==> src/rtl/axi4_lite_slave_mem.sv <==
// AXI4-Lite responder over a word-addressed register file; read and write channels run independently.
// Optional macro SLV_WAIT_STATES_EN adds WAIT_CYCLES of response latency per channel.
module axi4_lite_slave_mem #(
  parameter int                DATA_W      = 32,
  parameter int                ADDR_W      = 32,
  parameter int                DEPTH       = 64,
  parameter logic [ADDR_W-1:0] BASE_ADDR   = 32'h0000_0000,
  parameter int                WAIT_CYCLES = 2
) (
  input  logic              clk,
  input  logic              reset,
  input  logic [ADDR_W-1:0] AWADDR,
  input  logic              AWVALID,
  output logic              AWREADY,
  input  logic [DATA_W-1:0] WDATA,
  input  logic              WVALID,
  output logic              WREADY,
  output logic              BVALID,
  input  logic              BREADY,
  output logic [1:0]        BRESP,
  input  logic [ADDR_W-1:0] ARADDR,
  input  logic              ARVALID,
  output logic              ARREADY,
  output logic [DATA_W-1:0] RDATA,
  output logic              RVALID,
  input  logic              RREADY,
  output logic [1:0]        RRESP,
  output logic [1:0]        o_dbg_wr_state,
  output logic [1:0]        o_dbg_rd_state
);
  // Handshake rule on every channel: a beat transfers on the rising edge where VALID and READY
  // are both high; once raised, VALID and its payload hold until that edge.
  localparam int                IDX_W     = $clog2(DEPTH);
  localparam logic [ADDR_W-1:0] MEM_BYTES = ADDR_W'(DEPTH * 4);
  localparam logic [1:0]        OKAY      = 2'b00;
  localparam logic [1:0]        SLVERR    = 2'b10;

`ifdef SLV_WAIT_STATES_EN
  typedef enum logic [1:0] {W_IDLE = 2'd0, W_RESP = 2'd1, W_WAIT = 2'd2} wr_state_t;
  typedef enum logic [1:0] {R_IDLE = 2'd0, R_DATA = 2'd1, R_WAIT = 2'd2} rd_state_t;
  localparam logic [3:0] WAIT_LD     = 4'(WAIT_CYCLES);
  localparam logic       DIRECT_RESP = (WAIT_CYCLES == 0);
  logic [3:0] r_wcnt, r_rcnt;
`else
  typedef enum logic [1:0] {W_IDLE = 2'd0, W_RESP = 2'd1} wr_state_t;
  typedef enum logic [1:0] {R_IDLE = 2'd0, R_DATA = 2'd1} rd_state_t;
  logic w_unused_wait;
  assign w_unused_wait = (WAIT_CYCLES != 0);
`endif

  function automatic logic f_in_range(input logic [ADDR_W-1:0] a);
    return (a - BASE_ADDR) < MEM_BYTES;
  endfunction

  function automatic logic [IDX_W-1:0] f_index(input logic [ADDR_W-1:0] a);
    return IDX_W'((a - BASE_ADDR) >> 2);
  endfunction

  logic [DATA_W-1:0] r_mem [DEPTH];

  wr_state_t         r_wstate, w_wstate_nxt;
  rd_state_t         r_rstate, w_rstate_nxt;
  logic              r_awready, r_wready, r_bvalid, r_arready, r_rvalid;
  logic [1:0]        r_bresp, r_rresp;
  logic [DATA_W-1:0] r_rdata, r_wdata;
  logic [ADDR_W-1:0] r_awaddr;
  logic              r_aw_held, r_w_held;

  logic              w_aw_hs, w_w_hs, w_ar_hs, w_commit;
  logic [ADDR_W-1:0] w_waddr;
  logic [DATA_W-1:0] w_wdata;

  assign w_aw_hs  = AWVALID & r_awready;
  assign w_w_hs   = WVALID & r_wready;
  assign w_ar_hs  = ARVALID & r_arready;
  // Commit on the edge where both halves are either already held or arriving now.
  assign w_commit = (r_wstate == W_IDLE) & (r_aw_held | w_aw_hs) & (r_w_held | w_w_hs);
  assign w_waddr  = r_aw_held ? r_awaddr : AWADDR;
  assign w_wdata  = r_w_held ? r_wdata : WDATA;

  always_comb begin
    w_wstate_nxt = r_wstate;
    case (r_wstate)
      W_IDLE: if (w_commit) begin
`ifdef SLV_WAIT_STATES_EN
        w_wstate_nxt = DIRECT_RESP ? W_RESP : W_WAIT;
`else
        w_wstate_nxt = W_RESP;
`endif
      end
`ifdef SLV_WAIT_STATES_EN
      W_WAIT: if (r_wcnt == 4'd1) w_wstate_nxt = W_RESP;
`endif
      W_RESP: if (r_bvalid && BREADY) w_wstate_nxt = W_IDLE;
      default: w_wstate_nxt = W_IDLE;
    endcase
  end

  always_ff @(posedge clk or posedge reset) begin
    if (reset) begin
      r_wstate  <= W_IDLE;
      r_awready <= 1'b0;
      r_wready  <= 1'b0;
      r_bvalid  <= 1'b0;
      r_bresp   <= OKAY;
      r_aw_held <= 1'b0;
      r_w_held  <= 1'b0;
      r_awaddr  <= '0;
      r_wdata   <= '0;
`ifdef SLV_WAIT_STATES_EN
      r_wcnt    <= 4'd0;
`endif
    end else begin
      r_wstate <= w_wstate_nxt;
      case (r_wstate)
        W_IDLE: begin
          if (w_commit) begin
            r_awready <= 1'b0;
            r_wready  <= 1'b0;
            r_aw_held <= 1'b0;
            r_w_held  <= 1'b0;
            r_bresp   <= f_in_range(w_waddr) ? OKAY : SLVERR;
`ifdef SLV_WAIT_STATES_EN
            r_bvalid  <= DIRECT_RESP;
            r_wcnt    <= WAIT_LD;
`else
            r_bvalid  <= 1'b1;
`endif
          end else begin
            if (w_aw_hs) begin
              r_aw_held <= 1'b1;
              r_awaddr  <= AWADDR;
              r_awready <= 1'b0;
            end else begin
              r_awready <= ~r_aw_held;
            end
            if (w_w_hs) begin
              r_w_held <= 1'b1;
              r_wdata  <= WDATA;
              r_wready <= 1'b0;
            end else begin
              r_wready <= ~r_w_held;
            end
          end
        end
`ifdef SLV_WAIT_STATES_EN
        W_WAIT: begin
          r_wcnt <= r_wcnt - 4'd1;
          if (r_wcnt == 4'd1) r_bvalid <= 1'b1;
        end
`endif
        W_RESP: if (r_bvalid && BREADY) begin
          r_bvalid  <= 1'b0;
          r_awready <= 1'b1;
          r_wready  <= 1'b1;
        end
        default: ;
      endcase
    end
  end

  // No reset on the array: contents survive reset, and commit cannot fire while reset holds readies low.
  always_ff @(posedge clk) begin
    if (w_commit && f_in_range(w_waddr)) r_mem[f_index(w_waddr)] <= w_wdata;
  end

  always_comb begin
    w_rstate_nxt = r_rstate;
    case (r_rstate)
      R_IDLE: if (w_ar_hs) begin
`ifdef SLV_WAIT_STATES_EN
        w_rstate_nxt = DIRECT_RESP ? R_DATA : R_WAIT;
`else
        w_rstate_nxt = R_DATA;
`endif
      end
`ifdef SLV_WAIT_STATES_EN
      R_WAIT: if (r_rcnt == 4'd1) w_rstate_nxt = R_DATA;
`endif
      R_DATA: if (r_rvalid && RREADY) w_rstate_nxt = R_IDLE;
      default: w_rstate_nxt = R_IDLE;
    endcase
  end

  always_ff @(posedge clk or posedge reset) begin
    if (reset) begin
      r_rstate  <= R_IDLE;
      r_arready <= 1'b0;
      r_rvalid  <= 1'b0;
      r_rresp   <= OKAY;
      r_rdata   <= '0;
`ifdef SLV_WAIT_STATES_EN
      r_rcnt    <= 4'd0;
`endif
    end else begin
      r_rstate <= w_rstate_nxt;
      case (r_rstate)
        R_IDLE: begin
          if (w_ar_hs) begin
            r_arready <= 1'b0;
            r_rdata   <= f_in_range(ARADDR) ? r_mem[f_index(ARADDR)] : '0;
            r_rresp   <= f_in_range(ARADDR) ? OKAY : SLVERR;
`ifdef SLV_WAIT_STATES_EN
            r_rvalid  <= DIRECT_RESP;
            r_rcnt    <= WAIT_LD;
`else
            r_rvalid  <= 1'b1;
`endif
          end else begin
            r_arready <= 1'b1;
          end
        end
`ifdef SLV_WAIT_STATES_EN
        R_WAIT: begin
          r_rcnt <= r_rcnt - 4'd1;
          if (r_rcnt == 4'd1) r_rvalid <= 1'b1;
        end
`endif
        R_DATA: if (r_rvalid && RREADY) begin
          r_rvalid  <= 1'b0;
          r_arready <= 1'b1;
        end
        default: ;
      endcase
    end
  end

  assign AWREADY        = r_awready;
  assign WREADY         = r_wready;
  assign BVALID         = r_bvalid;
  assign BRESP          = r_bresp;
  assign ARREADY        = r_arready;
  assign RVALID         = r_rvalid;
  assign RRESP          = r_rresp;
  assign RDATA          = r_rdata;
  assign o_dbg_wr_state = r_wstate;
  assign o_dbg_rd_state = r_rstate;
endmodule

==> config.mk <==
export PLATFORM = ihp-sg13g2
export DESIGN_NAME = axi4_lite_slave_mem
export DESIGN_NICKNAME = d
export VERILOG_FILES = /design/src/rtl/axi4_lite_slave_mem.sv
export SDC_FILE = /design/constraint.sdc
export NUM_CORES = 2
export LEC_CHECK = 0
export BUFFER_PORTS_ARGS = -buffer_cell sg13g2_buf_2
export CAP_MARGIN = 10
export CORE_ASPECT_RATIO = 0.75
export CORE_MARGIN = 20
export CORE_UTILIZATION = 44
export CTS_CLUSTER_DIAMETER = 100
export DETAILED_ROUTE_END_ITERATION = 6
export SLEW_MARGIN = 20
export SYNTH_ARGS = -nofsm -noshare
export SYNTH_HDL_FRONTEND = slang
export SYNTH_SLANG_ARGS = --single-unit
==> constraint.sdc <==
create_clock -name clk -period 6.1 [get_ports clk]
set_input_delay 1.22 -clock clk [delete_from_list [all_inputs] [get_ports clk]]
set_output_delay 1.22 -clock clk [all_outputs]
set_load 0.02 [all_outputs]
==> run_results.csv <==
group,metric,value,unit
floorplanning,n_tap_cell,0,
timing,rsz0062_at_grt,"false",
clock_tree,clock-sinks,2151,
global_route,grt_max_degree,9,
floorplanning,chipHeight,608.4,um
worst_setup_path,ff2ff_path_depth,14,
power_and_ir_drop,power.density,169.6,nW/um2
place,pre_cts_ws,1.640,ns
logic_synthesis,avgSynthCellArea,21.67,um2
clock_tree,cts_tree,"built",
hold_path,hold_end,"RDATA[23]",
finish,stdcell_area,217200,um2
worst_setup_path,required,6.40,ns
place,dp_hpwl,331500,um
hold_path,hold_path.class,"reg -> reg",
place,port_buffers,139,
finish,multi_input_area,68330,um2
logic_synthesis,synth_compound_area_share,12.35,%
finish,layout-drive-gt1-share,11.70,%
logic_synthesis,synthesis.area,189600,um2
routing,drtPass1Iterations,5,
finish,final_nets,11710,
clock_tree,cts_max_level,6,
global_route,grt_use_total,10.95,%
hold_path,worstHoldStart,"RDATA[23]",
logic_synthesis,yosys_warnings,1,
worst_setup_path,crit_chain,"buf_2, nor4_1, and4_1, a22oi_1, buf_1, buf_2, buf_1, buf_1, buf_1, nor3_2, buf_1, buf_1, nor2_2, a21oi_2",
worst_setup_path,timing_worst_setup_path_type,"in -> reg",
routing,drcViolationCount,0,
worst_setup_path,crit_arrival,4.35,ns
clock_tree,clk_latency,0.44,ns
worst_setup_path,timing.rr.end,"r_mem[60][29]",
logic_synthesis,synth_cells,8746,
finish,layout.cells.non_filler,11660,
clock_tree,cts-hold-fix-buffers,0,
logic_synthesis,synth_comb_area_leader,"compound AO/OA/AOI/OAI gates",
clock_tree,cts_resized,0,
timing,finalCritPeriodShare,66.36,%
place,place_area,199400,um2
worst_setup_path,cp_slowest_cell,"nor3_2",
worst_setup_path,start_kind,"input pin",
finish,fillerInstances,22760,
timing,drv_fanout,0,
place,gp_congestion,0.4982,
routing,wl,426200,um
finish,seqCellArea,105400,um2
clock_tree,clk_pin_slew,0.02,ns
timing,worst_pin_slew,1.606,ns
flow_run,cap_viol_max_count,0,
routing,drt_iter0_markers,3607,
timing,hold_ws,0.2890,ns
global_route,grt_remaining_overflow,0,
floorplanning,die_area,485500,um2
worst_setup_path,cpLargestDelayFamily,"buffers and inverters",
timing,finClkSkew,0.01028,ns
worst_setup_path,worst-path-buf-inv,8,
clock_tree,numCtsBuffers,343,
clock_tree,root_buffer,"buf_16",
timing,finalSetupViolations,0,
floorplanning,ios,148,
logic_synthesis,synth_simple_gate_area_share,11.44,%
logic_synthesis,ys_seq_area_share,55.59,%
timing,report.final.slew_viol_count,0,
worst_setup_path,slowest_delay,0.57,ns
clock_tree,cts_setup_buffers,0,
timing,hold_viol_final,0,
timing,layout_setup_ws,2.052,ns
worst_setup_path,cp-startpoint,"AWADDR[13]",
routing,routedWlPerCell,36.54,um
floorplanning,die_w,797.9,um
routing,via_per_inst,6.172,
power_and_ir_drop,p_leak,14500,nW
floorplanning,std_cell_rows,149,
finish,final_common_cell,"dfrbpq_1",
global_route,grt_pass1_vias,75450,
logic_synthesis,ys_ff_latch,2151,
finish,area_growth,14.59,%
power_and_ir_drop,ir_drop,4119,uV
place,dp.cells,11270,
timing,maxSlewHeadroom,35.96,%
logic_synthesis,synthFlopType,"dfrbpq_1",
worst_setup_path,crit_top_cell,"buf_1",
global_route,grt_antenna_before_repair,2,
logic_synthesis,synthMuxAreaShare,12.25,%
worst_setup_path,critPathCaptureType,"flop",
routing,drtAntennaViolNets,0,
timing,max_freq,0.2471,GHz
hold_path,hold_depth,2,
worst_setup_path,reg2reg_slack,2.51,ns
logic_synthesis,synth_cell_types,37,
global_route,grt_first_pass_wirelength,615000,um
finish,layout_common_cells,"dfrbpq_1, tiehi, nor2_1, a21oi_1, buf_1",
clock_tree,cts_max_path_buffers,4,
floorplanning,start_util,44.44,%
status,status,"complete, no violations",
floorplanning,core,426600,um2
timing,fin_crit,4.048,ns
timing,finalSetupTns,0,ns
worst_setup_path,reg2reg_from,"r_aw_held",
logic_synthesis,synth-xor-area-share,0,%
routing,vias,71990,
worst_setup_path,critPathMaxFanout,8,
worst max path at each step:
stage,end,slack [ns],cells past startpoint
2_1_floorplan,ARREADY,2.90,1
3_3_place_gp,r_mem[26][4],1.70,15
3_5_place_dp,r_mem[26][4],1.64,15
4_1_cts,r_mem[20][11],2.23,14
5_1_grt,r_mem[26][4],1.96,15
6_report,r_mem[20][6],2.05,14
flip-flops by register name, indices dropped and copies added, names as in the netlist:
register,cells
r_w_held,1
RRESP,1
r_mem,2048
o_dbg_wr_state,1
RDATA,32
o_dbg_rd_state,1
r_wdata,32
WREADY,1
BRESP,1
ARREADY,1
r_awaddr,30
AWREADY,1
r_aw_held,1
per-layer routing:
layer	routed length (um)	part of all wire [%]	track usage (%)	up-vias
Metal5	784	0.18	0.03378	-
Metal2	199000	47	23.13	34230
Metal3	214100	50	20.36	1302
Metal1	-	-	-	36400
Metal4	12290	2.9	0.4680	60
cells in the mapped netlist (35+ instances only):
master / number / area share [%]
mux4_1: 521 / 10
buf_2: 145 / 0.69
nand4_1: 35 / 0.20
a22oi_1: 39 / 0.22
nor2b_1: 56 / 0.27
nor2_2: 240 / 1.4
buf_16: 71 / 1.7
mux2_1: 185 / 1.8
a21oi_2: 456 / 3.5
buf_4: 183 / 1.4
o21ai_1: 110 / 0.53
nor4_2: 39 / 0.45
nand3_1: 58 / 0.28
a21oi_1: 1656 / 7.9
buf_1: 266 / 1.0
nand2b_1: 90 / 0.43
nor2_1: 1880 / 7.2
dfrbpq_1: 2151 / 56
nand2_1: 132 / 0.51
buf_8: 282 / 3.5
worst min-delay path: stages (launching register included):
cell and delay, ns:
dfrbpq_1 0.17, nand2_1 0.04, o21ai_1 0.04
where the power goes:
| group | total, mW | switching, mW | internal [mW] |
|---|---|---|---|
| Combinational | 3.37 | 2.42 | 0.947 |
| Clock | 14.0 | 4.59 | 9.36 |
| Sequential | 19.5 | 0.0885 | 19.4 |
final cells by class:
cell class / instances / share of cell area, %
diodes: 1 / 0.002506
clock buffers: 393 / 8.207
clock inverters: 4 / 0.01420
inverters: 13 / 0.03258
multi-input cells: 5633 / 31.46
flip-flops and latches: 2151 / 48.51
tie cells: 2052 / 6.856
repair buffers: 1417 / 4.920
cell families (layout without fill, tap and decap cells):
group / count (synthesis) / after routing
AO/OA/AOI/OAI: 2286 / 2286
buffers and inverters: 960 / 1827
flip-flops: 2151 / 2151
multiplexers: 707 / 707
other: 2 / 2053
AND/OR/NAND/NOR: 2640 / 2640
stage by stage:
stage                     utilization (%)  power (mW)
after floorplan                         -       21.72
after detailed placement            46.73       23.00
after global placement              46.73       22.94
after CTS                           50.92       36.78
after global routing                50.92       37.62
final                               50.92       36.84
Power figures use the tool's default switching activity.
